`src/rtl/network_trigger_ctrl.sv`:
```
// ---------------------------------------------------------------------------
// network_trigger_ctrl
//
// Network-level controller for the trigger instances of one actor network.
// Launches every trigger with a single broadcast start pulse, folds the
// per-trigger status lines into registered network-wide broadcasts, tracks
// late-arriving external data through a sticky flag, and re-launches the
// network when that data arrives before the network goes quiet.
//
// Parameters
//   NUM_ACTORS        number of trigger instances (>= 1)
//   NUM_INPUTS        number of input stages raising enqueue strobes (>= 1)
//
// Ports
//   ap_clk            clock, rising edge
//   ap_rst_n          asynchronous active-low reset
//   ap_start          network start request (level, sampled in IDLE)
//   ap_ready          one-cycle pulse when ap_start is accepted
//   ap_done           one-cycle pulse when the network finishes
//   ap_idle           high while in IDLE
//   trig_start        broadcast start to every trigger's ap_start
//   actor_sleep       per-trigger sleep
//   actor_sync_exec   per-trigger sync_exec
//   actor_sync_wait   per-trigger sync_wait
//   actor_idle        per-trigger ap_idle (used combinationally in RUN)
//   enq_strobe        per-input-stage token enqueue pulses
//   all_sleep         registered AND of actor_sleep (RUN only)
//   all_sync          registered AND of actor_sync_exec | actor_sync_wait
//   all_sync_wait     registered AND of actor_sync_wait
//   external_enqueue  sticky "new external data arrived" flag
//   round_count       launches since the last accepted ap_start
//
// States
//   state | meaning
//   IDLE  | waiting for ap_start; triggers are idle
//   START | one cycle, trig_start broadcast to all triggers
//   RUN   | network executing; watch for all-idle
//   DONE  | one cycle, ap_done pulse
// ---------------------------------------------------------------------------
module network_trigger_ctrl #(
    parameter int NUM_ACTORS = 4,
    parameter int NUM_INPUTS = 1
) (
    input  logic                  ap_clk,
    input  logic                  ap_rst_n,
    input  logic                  ap_start,
    output logic                  ap_ready,
    output logic                  ap_done,
    output logic                  ap_idle,
    output logic                  trig_start,
    input  logic [NUM_ACTORS-1:0] actor_sleep,
    input  logic [NUM_ACTORS-1:0] actor_sync_exec,
    input  logic [NUM_ACTORS-1:0] actor_sync_wait,
    input  logic [NUM_ACTORS-1:0] actor_idle,
    input  logic [NUM_INPUTS-1:0] enq_strobe,
    output logic                  all_sleep,
    output logic                  all_sync,
    output logic                  all_sync_wait,
    output logic                  external_enqueue,
    output logic [31:0]           round_count
);

    typedef enum logic [1:0] {
        S_IDLE  = 2'd0,
        S_START = 2'd1,
        S_RUN   = 2'd2,
        S_DONE  = 2'd3
    } state_t;

    state_t      r_state;
    state_t      w_state_nxt;

    logic        r_all_sleep;
    logic        r_all_sync;
    logic        r_all_sync_wait;
    logic        r_ext_enq;
    logic [31:0] r_round_count;

    logic        w_accept;
    logic        w_all_idle;
    logic        w_strobe;
    logic        w_relaunch;
    logic        w_in_run;

    assign w_all_idle = &actor_idle;
    assign w_strobe   = |enq_strobe;
    assign w_in_run   = (r_state == S_RUN);
    assign w_accept   = (r_state == S_IDLE) && ap_start;
    assign w_relaunch = w_in_run && w_all_idle && r_ext_enq;

    // -----------------------------------------------------------------------
    // State register
    // -----------------------------------------------------------------------
    always_ff @(posedge ap_clk or negedge ap_rst_n) begin
        if (!ap_rst_n) begin
            r_state <= S_IDLE;
        end else begin
            r_state <= w_state_nxt;
        end
    end

    // -----------------------------------------------------------------------
    // Next-state logic
    // -----------------------------------------------------------------------
    always_comb begin
        w_state_nxt = r_state;
        unique case (r_state)
            S_IDLE: begin
                if (ap_start) begin
                    w_state_nxt = S_START;
                end
            end
            S_START: begin
                w_state_nxt = S_RUN;
            end
            S_RUN: begin
                if (w_all_idle) begin
                    // Data that arrived after launch may not have been seen by
                    // the triggers, so run another round instead of finishing.
                    w_state_nxt = r_ext_enq ? S_START : S_DONE;
                end
            end
            S_DONE: begin
                w_state_nxt = S_IDLE;
            end
            default: begin
                w_state_nxt = S_IDLE;
            end
        endcase
    end

    // -----------------------------------------------------------------------
    // Output decode
    // -----------------------------------------------------------------------
    always_comb begin
        ap_ready   = 1'b0;
        ap_done    = 1'b0;
        ap_idle    = 1'b0;
        trig_start = 1'b0;
        unique case (r_state)
            S_IDLE: begin
                ap_idle  = 1'b1;
                ap_ready = ap_start;
            end
            S_START: begin
                trig_start = 1'b1;
            end
            S_RUN: begin
            end
            S_DONE: begin
                ap_done = 1'b1;
            end
            default: begin
            end
        endcase
    end

    // -----------------------------------------------------------------------
    // Aggregates: gated to RUN because idle triggers report sleep/sync_wait,
    // which would otherwise leak a stale "all asleep" into the first RUN cycle.
    // -----------------------------------------------------------------------
    always_ff @(posedge ap_clk or negedge ap_rst_n) begin
        if (!ap_rst_n) begin
            r_all_sleep     <= 1'b0;
            r_all_sync      <= 1'b0;
            r_all_sync_wait <= 1'b0;
        end else if (w_in_run) begin
            r_all_sleep     <= &actor_sleep;
            r_all_sync      <= &(actor_sync_exec | actor_sync_wait);
            r_all_sync_wait <= &actor_sync_wait;
        end else begin
            r_all_sleep     <= 1'b0;
            r_all_sync      <= 1'b0;
            r_all_sync_wait <= 1'b0;
        end
    end

    // -----------------------------------------------------------------------
    // Sticky external-enqueue flag. A new strobe always wins over either
    // clearing condition so no token is ever dropped.
    // -----------------------------------------------------------------------
    always_ff @(posedge ap_clk or negedge ap_rst_n) begin
        if (!ap_rst_n) begin
            r_ext_enq <= 1'b0;
        end else if (w_accept) begin
            r_ext_enq <= 1'b0;
        end else if (r_state != S_IDLE && w_strobe) begin
            r_ext_enq <= 1'b1;
        end else if (r_all_sync || w_relaunch) begin
            r_ext_enq <= 1'b0;
        end
    end

    // -----------------------------------------------------------------------
    // Launch counter
    // -----------------------------------------------------------------------
    always_ff @(posedge ap_clk or negedge ap_rst_n) begin
        if (!ap_rst_n) begin
            r_round_count <= 32'd0;
        end else if (w_accept) begin
            r_round_count <= 32'd0;
        end else if (r_state == S_START) begin
            r_round_count <= r_round_count + 32'd1;
        end
    end

    assign all_sleep        = r_all_sleep;
    assign all_sync         = r_all_sync;
    assign all_sync_wait    = r_all_sync_wait;
    assign external_enqueue = r_ext_enq;
    assign round_count      = r_round_count;

endmodule

```
`config.mk`:
```
export PLATFORM = ihp-sg13g2
export DESIGN_NAME = network_trigger_ctrl
export DESIGN_NICKNAME = d
export VERILOG_FILES = /design/src/rtl/network_trigger_ctrl.sv
export SDC_FILE = /design/constraint.sdc
export NUM_CORES = 1
export LEC_CHECK = 0
export BUFFER_PORTS_ARGS = -buffer_cell sg13g2_buf_2
export CORE_ASPECT_RATIO = 1.2
export CORE_UTILIZATION = 53
export DETAILED_ROUTE_END_ITERATION = 8
export GPL_TIMING_DRIVEN = 0
export PLACE_DENSITY = 0.91
export SYNTH_ARGS = -nofsm -noshare
export SYNTH_HDL_FRONTEND = slang
export SYNTH_SLANG_ARGS = --single-unit
```
`constraint.sdc`:
```
create_clock -name ap_clk -period 1.3 [get_ports ap_clk]
set_input_delay 0.195 -clock ap_clk [delete_from_list [all_inputs] [get_ports ap_clk]]
set_output_delay 0.195 -clock ap_clk [all_outputs]
set_load 0.05 [all_outputs]
```
# Word-level counts from Yosys, hierarchy flattened
# Index checks and enable logic that the tools add are counted.
classes:
  mux: 16
  shift: 0
  reduce_logical: 14
  n_div: 0
  bitwise: 1
  eq_ne: 5
  order_cmp: 0
  mul: 0
  n_addsub: 1
ops:
  columns: ["op", "count"]
  rows:
  - ["two-way mux 32 bit", 2]
  - ["adder 32 x 1 -> 32 bit (second input constant)", 1]
  - ["AND reduction 4 bit", 4]
  - ["two-way mux 1 bit", 10]
  - ["one-hot mux 2 bit (4 select lines)", 1]
  - ["two-way mux 2 bit", 3]
  - ["== test 2 bit (second input constant)", 2]
  - ["logical AND 1 bit", 4]
  - ["!= test 2 bit (second input constant)", 2]
  - ["OR 4 bit", 1]
  - ["nonzero test 2 bit", 2]
  - ["nonzero test 3 bit", 1]
  - ["== test 2 x 1 -> 1 bit (second input constant)", 1]
  - ["logical NOT 2 bit", 1]
  - ["AND reduction 2 bit", 1]
  - ["logical OR 1 bit", 1]
word_totals:
  ramBits: 0
  rom_bits: 0
  latch_bits: 0
  output_inout_bits: 40
  in_bits: 20
  ff_bits: 38
  elab_cells: 43
  n_memories: 0

# Depth between registers and ports, before layout
# Gate-level depths: netlist of run 1.
depth:
  depth_word: 7
  depth_mapped: 6

# Worst setup path after synthesis of run 1
# Ideal clock, no wire load.
synth_path:
  kind: "reg-to-output"
  from: "register r_state[0]"
  to: "output ap_ready"
  path_buffers: 3
  t_arrival_ns: 1.224
  path_slack_ns: -0.119
  path_stages_with_launch: 6
  cell_sequence: "dfrbpq_1 > nor2_1 > and2_1 > buf_1 > buf_1 > buf_2"
synth_between:
  elab_chain_cells: 2
synth_lines:
  columns: ["item", "line", "source"]
  rows:
  - ["start: declaration", "70", "state_t r_state;"]
  - ["start signal: assignment", "98", "r_state <= w_state_nxt;"]
  - ["logical NOT 2 bit", "140", "unique case (r_state)"]
  - ["two-way mux 1 bit", "140", null]
  - ["end: declaration", "47", "output logic ap_ready,"]
# No other way between the ends.

# Worst setup path after layout of run 1
layout_path:
  from: "register r_round_count[9] (netlist: round_count[9])"
  to: "register r_round_count[23] (netlist: round_count[23])"
layout_between:
  elab_chain_cells: 3
layout_lines:
  columns: ["item", "line", "source"]
  rows:
  - ["start: declaration", "77", "logic [31:0] r_round_count;"]
  - ["start signal: assignment", "203", "r_round_count <= r_round_count + 32'd1;"]
  - ["adder 32 x 1 -> 32 bit", "203", null]
  - ["two-way mux 32 bit", "202", "end else if (r_state == S_START) begin"]
  - ["two-way mux 32 bit", "200", "end else if (w_accept) begin"]
# No other way between the ends. The select of a mux whose other input is x is not followed.
# A chain may end at the register's enable or synchronous reset.

==> metrics.md, run 1 <==
| Metric | Value |
|---|---|
| GR Util All Layers | about 8.4% |
| Seq/Total Area, Yosys | 50.2% |
| First-pass GRT wire length | about 13000 um |
| # IOs | 60 |
| RSZ-0062 raised after global routing | true |
| Sw power | around 0.00086 W |
| Critical-path top delay cell | dfrbpq_2 |
| Hpwl dp | just over 6000 um |
| Post-Route WL | 8600 um |
| Post-synth top area cell | dfrbpq_1 |
| Final nets | 343 |
| Actual slew at the worst max-slew pin | 0.293 ns |
| #FFs+latches synth | 38 |
| Proportion of layout cells with a drive suffix above 1 | a little over a third |
| Clk sinks | 38 |
| Critical-path cell list | nand4_1 > buf_4 > nor4_2 > buf_8 > buf_16 > nand4_1 > mux2_1 |
| YS warnings | 1 |
| FP Rows | 23 |
| Clock Tree Root | buf_4 |
| Final Slew Violations | 0 |
| CTS tree | done |
| Slew headroom | 88.3% |
| Sequential share of power | 56.8% |
| Commonest cells post-synth | dfrbpq_1, nor2_1, inv_1 |
| Crit share post-route | 99.5% |
| Port buffer count | 59 |
| Tmin final | about 1.3 ns |
| Hold-fix buffers, CTS | 0 |
| Metal3 routed WL | about 3400 um |
| Filler cells | 265 |
| Crit-path most repeated cell | nand4_1 |
| Avg WL per Cell | between 20 and 30 um |
| Final setup violating endpoints | 0 |
| Compound-Gate Fraction of Synth Area | 7.14% |
| Worst hold path class | in -> reg |
| Hold Violations, Final | 0 |
| Post-DP Area | 4380 um2 |
| Mapped Area | 3710 um2 |
| Initial antenna violation count | 0 |
| Comb power frac | approximately 25% |
| Num CTS Buffers | 9 |
| Drt pass-1 iters | 4 |
| Max clock buf depth | 2 |
| Post-route antenna net violation count | 0 |
| Largest family of logic cells by synthesized area | simple AND/OR/NAND/NOR gates |
| Wl on Metal2 | around 4600 um |
| Syn-to-layout area delta | 33.4% |
| Setup Skew | 0.00617 ns |
| Net Sw Frac | 27.0% |
| Achievable Freq | 773 MHz |
| Vias in the first global route | 1888 |
| Post-route DRC violation count | 0 |
| Area share of xor/xnor cells in the synthesized design | 3.13% |
| Core area | 6590 um2 |
| Die Area | 14100 um2 |
| CTS clk-pin slew, worst paths | 0.04 ns |
| Worst-Skew Late Latency | 0.23 ns |
| P_int | 0.00231 W |
| Die width | 111 um |
| CP Buf/Inv Count | 3 |
| Synth Flop Type | dfrbpq_1 |
| Worst EP required | ~1.4 ns |
| Avg Synthesized Cell Area | 16.8 um2 |
| Final core occ | between 70% and 80% |
| Critical path class | reg -> reg |
| Top cells by area, synth | dfrbpq_1, mux2_1, nor2_1 |
| Critical Path Sink Type | flop |
| Number of H-tree levels | 3 |
| Tapcell count | 0 |
| Synth unique cells | 33 |
| # Max-Cap Violations | 0 |
| Pwr Density | 640 nW/um2 |
| Mux contribution to synthesized area | under 10% |
| WL Metal4 | 550 um |
| Simple-gate share of the synthesized area | between 20% and 30% |
| 1st-iter DRT viols | 179 |
| Max-fanout violation count | 0 |
| Initial core utilization | a little under three fifths |
| Status | complete, no violations |
| Total vias in the final route | 2022 |
| Reg2reg setup slack | 0.006 ns |
| Die Height | 127 um |
| Final Cell Area | ~4900 um2 |
| Clock share of power | 18.1% |
| CP max stage delay | 0.20 ns |
| CP delay by family, top | simple AND/OR/NAND/NOR gates |
| Vias per cell | 6.16 |
| Worst vdd ir | 4.97 mV |
| Leakage | 143 nW |
| Total gr overflow | 0 |
| Crit path max fanout | 6 |
| CP Launch Type | flop |
| Most common cell in the netlist | dfrbpq_1 |
| Crit path DAT | around 1.4 ns |
| Syn_nets | 240 |
| Diodes inserted | 0 |
| Gp weighted congestion | 0.582 |
| Gate Count Post-Synth | 220 |
| Largest net degree at the start of global routing | 9 |
| Yosys top cell area share | about 50% |
[per-stage QoR]
step | hold slack [ns] | instances | setup TNS (ns) | power (W) | setup slack (ns)
5_1_grt | 0.105 | 328 | -0.107 | 0.00330 | -0.0526
2_1_floorplan | 0.282 | 220 | 0 | 0.00226 | 0.00344
3_3_place_gp | 0.288 | 279 | -0.0160 | 0.00246 | -0.0160
6_report | 0.119 | 328 | 0 | 0.00316 | 0.00645
3_5_place_dp | 0.306 | 295 | -2.86 | 0.00250 | -0.265
4_1_cts | 0.108 | 318 | -0.0192 | 0.00312 | -0.0113
[final timing paths]
check,cells past startpoint,from,to
min in group asynchronous,2,ap_rst_n,round_count[28]$_DFFE_PN0P_
max in group asynchronous,4,ap_rst_n,round_count[1]$_DFFE_PN0P_
min reg2reg,1,round_count[2]$_DFFE_PN0P_,round_count[2]$_DFFE_PN0P_
max reg2reg,7,round_count[9]$_DFFE_PN0P_,round_count[23]$_DFFE_PN0P_
max,7,round_count[9]$_DFFE_PN0P_,round_count[23]$_DFFE_PN0P_
min,3,actor_sleep[0],all_sleep$_DFF_PN0_
[final cells by class]
type | instances | area (um2) | area share (%)
plain buffers | 9 | 102 | 2.05
clock buffers | 14 | 167 | 3.37
clock inverters | 2 | 10.9 | 0.220
inverters | 15 | 81.6 | 1.65
multi-input cells | 156 | 1710 | 34.7
flip-flops and latches | 38 | 1890 | 38.2
repair buffers | 94 | 983 | 19.9
[state kept, by name, indices dropped and copies added, names as in the netlist]
register	flops
all_sync	1
all_sleep	1
round_count	32
r_state	2
external_enqueue	1
all_sync_wait	1
[what timing repair did]
action | CTS | global route
resized for setup | 24 | 17
endpoints found under the setup margin | 26 | 17
pin swaps | 8 | 6
setup buffers | 9 | 12
[layer usage]
layer	part of all wire, %	global-route usage [%]
Metal5	0	0
Metal4	6.4	0.240
Metal3	40	11.4
Metal2	54	23.8
[cell families (layout without fill, tap and decap cells)]
kind of cell           count (synthesis)  in the layout
AO/OA/AOI/OAI                         28             28
flip-flops                            38             38
multiplexers                          13             13
AND/OR/NAND/NOR                      107            107
buffers and inverters                 26            134
XOR/XNOR                               8              8
[cell usage in the layout, fill, tap and decap left out, drive strengths merged, types with 6 or more instances in the layout]
cell / netlist / final
buf: 11 / 117
dfrbpq: 38 / 38
nor2: 31 / 31
inv: 15 / 17
o21ai: 14 / 14
nand4: 13 / 13
mux2: 13 / 13
a21oi: 10 / 10
nand3: 9 / 9
nor4: 9 / 9
xnor2: 7 / 7
nand2: 7 / 7
nor2b: 6 / 6
and2: 6 / 6
[power groups by stage]
stage	Sequential (W)	Combinational [W]	Clock, W
floorplan	0.00196	0.000299	0
global placement	0.00184	0.000619	0
detailed placement	0.00184	0.000662	0
CTS	0.00181	0.000725	0.000585
global route	0.00181	0.000855	0.000639
finish	0.00180	0.000793	0.000573
[worst min-delay path, stage by stage]
cell and delay (ns):
buf_2 0.06, nand4_1 0.04, nor2_1 0.03
(Power assumes the default switching activity.)
==> run 2, diff against run 1 <==
Settings changed: CORE_UTILIZATION 53 to 55, CTS_BUF_LIST from default to sg13g2_buf_4 sg13g2_buf_8, PLACE_DENSITY 0.91 to 0.94.
==> run 2 against run 1 <==
- worst hold slack got worse by 0.00094 ns
- die area decreased by 2.6%
- first-iteration DRC count decreased by 37%
- worst setup slack got worse by 0.0056 ns
- combinational power decreased by 2%
- wire length decreased by 2.0%
- cell area increased by 0.18%
- clock-buffer cell count decreased by 5
- fmax decreased by 0.43%
==> metrics.md, run 2 (synthesis gave the netlist of run 1 again) <==
| Metric | Value |
|---|---|
| Status | complete, no violations |
| Max-fanout violation count | 0 (unchanged) |
| Crit path DAT | 1.41 ns (about the same) |
| Proportion of layout cells with a drive suffix above 1 | 34.4% (-1.2 points) |
| Hold path endpoint | all_sleep$_DFF_PN0_ |
| # IOs | 60 (unchanged) |
| Post-DP Area | 4380 um2 (unchanged) |
| Total gr overflow | 0 (unchanged) |
| Vias per cell | 6.17 (about the same) |
| Port buffer count | 59 (unchanged) |
| Initial core utilization | 57.3% (+1.1 points) |
| Hold-fix buffers, CTS | 0 (unchanged) |
| # Max-Cap Violations | 0 (unchanged) |
| Worst reg2reg path startpoint | round_count[1]$_DFFE_PN0P_ |
| Worst-Skew Late Latency | 0.23 ns (about the same) |
| Syn-to-layout area delta | 33.7% |
| Worst hold path class | in -> reg |
| Core area | 6470 um2 (-1.9%) |
| Slew headroom | 89.2% (+0.89 points) |
| Pwr Density | 631 nW/um2 (-1.4%) |
| Hold Startpoint | actor_sleep[0] |
| Filler cells | 270 (+1.9%) |
| Die Height | 125 um (-1.3%) |
| Gp weighted congestion | 0.573 (-1.6%) |
| Final nets | 348 (+1.5%) |
| FF-to-FF path depth | 9 (+2) |
| GR Util All Layers | 8.35% (-0.075 points) |
| Setup TNS | 0 ns (unchanged) |
| Wl on Metal2 | 4510 um (-2.2%) |
| Area occupied by multi-input gates | 1700 um2 (-0.95%) |
| CP Launch Type | flop |
| Tmin final | 1.30 ns (+0.00556 ns) |
| Worst vdd ir | 8.40 mV (+69%) |
| FP Rows | 23 (unchanged) |
| Final hold slack | 0.118 ns (-0.000941 ns) |
| Hpwl dp | 5890 um (-4.4%) |
| Initial antenna violation count | 0 (unchanged) |
| Reg2reg setup slack | 0.0009 ns (about the same) |
| First-pass GRT wire length | 12600 um (-1.7%) |
| CP max stage delay | 0.19 ns (about the same) |
| Commonest non-fill, non-tap cell in the layout | buf_2 |
| Drt pass-1 iters | 4 (unchanged) |
| Worst EP required | 1.41 ns (about the same) |
| Tapcell count | 0 (unchanged) |
| Max FFs per register | 32 (unchanged) |
| Critical path class | reg -> reg |
| WL Metal4 | 614 um (+12%) |
| Die width | 110 um (-1.3%) |
| Number of H-tree levels | 3 (unchanged) |
| Critical-path top delay cell | dfrbpq_2 |
| Hold Violations, Final | 0 (unchanged) |
| Reg area | 1890 um2 (about the same) |
| Actual slew at the worst max-slew pin | 0.270 ns (-0.0223 ns) |
| Avg WL per Cell | 25.4 um (-2.9%) |
| Post-Route WL | 8420 um (-2.0%) |
| Final Slew Violations | 0 (unchanged) |
| Vias in the first global route | 1861 (-1.4%) |
| Max clock buf depth | 2 (unchanged) |
| CTS tree | done |
| Commonest cells after routing, fill and taps aside | buf_2, buf_1, nor2_1 |
| Total vias in the final route | 2042 (+0.99%) |
| Largest net degree at the start of global routing | 9 (unchanged) |
| Post-route DRC violation count | 0 (unchanged) |
| Num CTS Buffers | 9 (unchanged) |
| Post-route antenna net violation count | 0 (unchanged) |
| Die Area | 13700 um2 (-2.6%) |
| Clk sinks | 38 (unchanged) |
| Crit share post-route | 99.9% (+0.43 points) |
| Diodes inserted | 0 (unchanged) |
| Hold depth | 3 (unchanged) |
| Final setup violating endpoints | 0 (unchanged) |
| Achievable Freq | 770 MHz (-0.43%) |
| Final Cell Area | 4960 um2 (+0.18%) |
| Worst r2r dst | round_count[28]$_DFFE_PN0P_ |
| Metal3 routed WL | 3290 um (-4.1%) |
| Leakage | 131 nW (-8.6%) |
| Clock Tree Root | buf_4 |
| Setup Skew | 0.00533 ns (-0.000842 ns) |
| Critical Path Sink Type | flop |
| Crit path max fanout | 7 (+1) |
| RSZ-0062 raised after global routing | true |
| 1st-iter DRT viols | 113 (-37%) |
| Critical-path cell list | nand4_1 > buf_4 > buf_8 > or4_1 > buf_8 > buf_16 > buf_4 > nor3_2 > mux2_1 |
| CTS clk-pin slew, worst paths | 0.04 ns (about the same) |
[run 2: layout make-up]
cell class | instances | share of cell area [%]
timing repair buffer | 99 | 20.2
clock inverter | 5 | 0.549
buffer | 9 | 2.53
multi-input combinational | 156 | 34.3
clock buffer | 9 | 2.64
inverter | 15 | 1.65
sequential | 38 | 38.1
[run 2: worst max-delay path, delay by kind of cell (launching register included)]
family | cells | cell delay (ns)
buffers and inverters | 5 | 0.43
multiplexers | 1 | 0.17
flip-flops | 1 | 0.19
AND/OR/NAND/NOR | 3 | 0.38
[run 2: what timing repair did]
action | 4_1_cts | 5_1_grt
gates resized for setup | 26 | 12
setup buffers | 7 | 18
pin swaps | 7 | 12
endpoints found under the setup margin | 26 | 17
[run 2: routing by layer]
layer	GRT usage (%)	up-vias	share of wire, %
Metal1	-	1023	-
Metal5	0	-	0.012
Metal3	11.6	108	39
Metal2	22.9	909	54
Metal4	0.565	2	7.3
[run 2: how the worst max path moves through the flow]
| stage | endpoint | startpoint | cells after the start |
|---|---|---|---|
| after floorplan | round_count[31]$_DFFE_PN0P_ | round_count[16]$_DFFE_PN0P_ | 5 |
| after global placement | ap_ready | r_state[0]$_DFFE_PN0P_ | 6 |
| after detailed placement | round_count[23]$_DFFE_PN0P_ | round_count[1]$_DFFE_PN0P_ | 8 |
| after CTS | trig_start | r_state[1]$_DFFE_PN0P_ | 5 |
| after global routing | round_count[25]$_DFFE_PN0P_ | round_count[1]$_DFFE_PN0P_ | 9 |
| final | round_count[28]$_DFFE_PN0P_ | round_count[1]$_DFFE_PN0P_ | 9 |
[run 2: where the power goes]
| part | internal [W] | total, W | switching [W] |
|---|---|---|---|
| registers | 0.00174 | 0.00181 | 0.0000723 |
| clock network | 0.000265 | 0.000535 | 0.000270 |
| logic | 0.000272 | 0.000778 | 0.000506 |
[run 2: per-stage QoR]
stage          setup WS, ns  utilization, %  instances  power, W
5_1_grt             -0.0487            76.6        331   0.00326
6_report           0.000888            76.6        331   0.00312
4_1_cts             0.00344            72.7        314   0.00307
3_3_place_gp        -0.0143            65.9        279   0.00245
2_1_floorplan       0.00344               -        220   0.00226
3_5_place_dp         -0.254            67.7        295   0.00250
==> run 3, diff against run 2 <==
Settings changed: ABC_AREA from default to 1, CORE_UTILIZATION 55 to 53, PLACE_DENSITY 0.94 to 0.93, SKIP_LAST_GASP from default to 1.
==> run 3 against run 2 <==
- the flow now finishes with violations (negative setup slack)
- fmax down 16%
- cell area up 0.99%
- critical path depth up 2
- core utilization up 7.0 points
==> metrics.md, run 3 <==
| Metric | Value |
|---|---|
| Die width | 108 um (-2.1%) |
| Tmin final | 1.55 ns (+0.252 ns) |
| Area occupied by multi-input gates | 1430 um2 (-16%) |
| Clk sinks | 38 (unchanged) |
| Status | finished with violations |
| Initial core utilization | 56.0% (-1.3 points) |
| Hold Violations, Final | 0 (unchanged) |
| Worst vdd ir | 4.39 mV (-48%) |
| Number of H-tree levels | 3 (unchanged) |
| Max FFs per register | 32 (unchanged) |
| 1st-iter DRT viols | 164 (+45%) |
| Pwr Density | 638 nW/um2 (+1.1%) |
| Worst hold path class | in -> reg |
| Seq/Total Area, Yosys | 55.5% (+5.3 points) |
| Max clock buf depth | 2 (unchanged) |
| Num CTS Buffers | 9 (unchanged) |
| # Max-Cap Violations | 0 (unchanged) |
| CTS tree | done |
| Die Height | 122 um (-2.3%) |
| Post-synth top area cell | dfrbpq_1 |
| Critical-path top delay cell | dfrbpq_2 |
| CP max stage delay | 0.21 ns (+0.02 ns) |
| Port buffer count | 59 (unchanged) |
| RSZ-0062 raised after global routing | true |
| Setup Skew | 0.00509 ns (-0.000233 ns) |
| Crit path max fanout | 4 (-3) |
| Crit share post-route | 119% (+19 points) |
| Final setup violating endpoints | 24 (+24) |
| Post-Route WL | 9680 um (+15%) |
| Total vias in the final route | 2236 (+9.5%) |
| Avg WL per Cell | 25.1 um (-1.4%) |
| Critical path class | reg -> reg |
| Gate Count Post-Synth | 219 (-0.45%) |
| FP Rows | 22 (-4.3%) |
| WL Metal4 | 1150 um (+86%) |
| Actual slew at the worst max-slew pin | 0.236 ns (-0.0347 ns) |
| Hold depth | 3 (unchanged) |
| Commonest cells after routing, fill and taps aside | buf_1, buf_2, inv_1 |
| Tapcell count | 0 (unchanged) |
| Synth unique cells | 20 (-39%) |
| Initial antenna violation count | 0 (unchanged) |
| CP Launch Type | flop |
| Syn_nets | 239 (-0.42%) |
| #FFs+latches synth | 38 (unchanged) |
| Commonest non-fill, non-tap cell in the layout | buf_1 |
| Hpwl dp | 5330 um (-9.6%) |
| Vias per cell | 5.79 (-6.1%) |
| Syn-to-layout area delta | 49.3% |
| Clock Tree Root | buf_4 |
| Most common cell in the netlist | dfrbpq_1 |
| Crit path DAT | 1.66 ns (+0.25 ns) |
| Critical Path Sink Type | flop |
| Failing checks | negative setup slack |
| Core area | 5990 um2 (-7.4%) |
| Total gr overflow | 0 (unchanged) |
| Synth Flop Type | dfrbpq_1 |
| Filler cells | 198 (-27%) |
| Non-Filler Instances | 386 (+17%) |
| Max-fanout violation count | 0 (unchanged) |
| Avg Synthesized Cell Area | 15.3 um2 (-9.2%) |
| Diodes inserted | 0 (unchanged) |
| Achievable Freq | 645 MHz (-16%) |
| Critical-path cell list | nand2_2 > buf_1 > nor3_2 > nand3_1 > nor3_2 > nand3_1 > nor3_2 > nand2_2 > inv_2 > nand3b_1 > nand2_1 |
| Post-route antenna net violation count | 0 (unchanged) |
| Crit-path most repeated cell | nor3_2 |
| Placed Cells incl. Taps | 287 (-2.7%) |
| CTS clk-pin slew, worst paths | 0.05 ns (about the same) |
| Slew headroom | 90.6% (+1.4 points) |
| Worst-Skew Late Latency | 0.23 ns (about the same) |
| Mapped Area | 3350 um2 (-9.6%) |
| CP Buf/Inv Count | 2 (-3) |
| Commonest cells post-synth | dfrbpq_1, nor2_1, inv_1 |
| Final nets | 401 (+15%) |
| Final Slew Violations | 0 (unchanged) |
| Proportion of layout cells with a drive suffix above 1 | 40.9% (+6.5 points) |
| Top cells by area, synth | dfrbpq_1, nor2_1, nand2_1 |
| Drt pass-1 iters | 4 (unchanged) |
| Largest net degree at the start of global routing | 9 (unchanged) |
| First-pass GRT wire length | 13000 um (+3.5%) |
| Die Area | 13100 um2 (-4.4%) |
| FF-to-FF path depth | 11 (+2) |
| CP delay by family, top | simple AND/OR/NAND/NOR gates |
| Worst EP required | 1.41 ns (about the same) |
| Critical path depth | 11 (+2) |
| Final WS setup | -0.251 ns (-0.252 ns) |
| Wl on Metal2 | 5170 um (+15%) |
| Leakage | 105 nW (-20%) |
| GR Util All Layers | 9.37% (+1.0 points) |
| Post-route DRC violation count | 0 (unchanged) |
| Vias in the first global route | 1999 (+7.4%) |
| # IOs | 60 (unchanged) |
| Reg area | 1900 um2 (+0.77%) |
| Pre-CTS setup slack | -0.378 ns (-0.124 ns) |
| Metal3 routed WL | 3360 um (+2.1%) |
| YS warnings | 1 (unchanged) |
| Yosys top cell area share | 55.5% (+5.3 points) |
| Gp weighted congestion | 0.486 (-15%) |
==> run 3: cell types whose count changed in the layout (fill, tap and decap cells not counted), moves of 10 or more <==
cell / previous run / this run
nand2_2: 1 / 13
nand2_1: 6 / 20
inv_1: 20 / 31
buf_2: 61 / 71
buf_1: 32 / 80
nor2_2: 1 / 14
mux2_1: 13 / 0
==> run 3: metrics by stage <==
step	hold WS (ns)	utilization, %	total power [W]	TNS (ns)	instance area, um2
floorplan	0.282	-	0.00217	-0.361	3400
global placement	0.289	65.7	0.00234	-1.42	3930
detailed placement	0.295	66.8	0.00237	-3.79	4000
CTS	0.117	78.8	0.00302	-0.941	4720
global route	0.105	83.6	0.00329	-5.34	5000
finish	0.122	83.6	0.00319	-3.36	5000
==> run 3: logic make-up after synthesis <==
kind of cell | count (synthesis) | share of synthesized area [%]
AO/OA/AOI/OAI | 23 | 6.23
buffers and inverters | 34 | 6.17
flip-flops | 38 | 55.5
AND/OR/NAND/NOR | 124 | 32.1
==> run 3: timing repair <==
action,in CTS,in global routing
hold buffers,0,0
gates resized for setup,23,34
endpoints found under the hold margin,0,0
endpoints found under the setup margin,19,26
setup buffers,66,42
pin swaps,22,30
==> run 3: report_power, final <==
group	internal [W]	switching (W)
sequential	0.00172	0.0000433
clock	0.000270	0.000292
combinational	0.000315	0.000552
total	0.00230	0.000887
==> run 3: worst reg2reg max path, stage delays in order, from the launching register on <==
cell,delay (ns)
dfrbpq_2,0.21
nand2_2,0.09
buf_1,0.10
nor3_2,0.13
nand3_1,0.16
nor3_2,0.14
nand3_1,0.15
nor3_2,0.17
nand2_2,0.10
inv_2,0.06
nand3b_1,0.08
nand2_1,0.04
==> run 3: final timing paths <==
check	start	end	slack (ns)
setup / recovery	round_count[1]$_DFFE_PN0P_	round_count[19]$_DFFE_PN0P_	-0.25
hold / removal	actor_sleep[0]	all_sleep$_DFF_PN0_	0.12
setup reg to reg	round_count[1]$_DFFE_PN0P_	round_count[19]$_DFFE_PN0P_	-0.25
hold reg to reg	round_count[30]$_DFFE_PN0P_	round_count[30]$_DFFE_PN0P_	0.32
max in group asynchronous	ap_rst_n	external_enqueue$_DFFE_PN0P_	0.70
min in group asynchronous	ap_rst_n	round_count[15]$_DFFE_PN0P_	0.30
==> run 3: final cells by class <==
class	instances	share of cell area (%)
clock buffer	9	2.61
clock inverter	7	0.761
sequential	38	38.0
inverter	31	3.77
timing repair buffer	151	25.5
buffer	3	0.798
multi-input combinational	147	28.5
==> run 3: metal layers <==
| layer | up-vias | GRT usage (%) | part of all wire (%) |
|---|---|---|---|
| Metal5 | - | 0 | 0.021 |
| Metal4 | 2 | 0.372 | 12 |
| Metal3 | 146 | 11.8 | 35 |
| Metal2 | 1025 | 27.2 | 53 |
| Metal1 | 1063 | - | - |
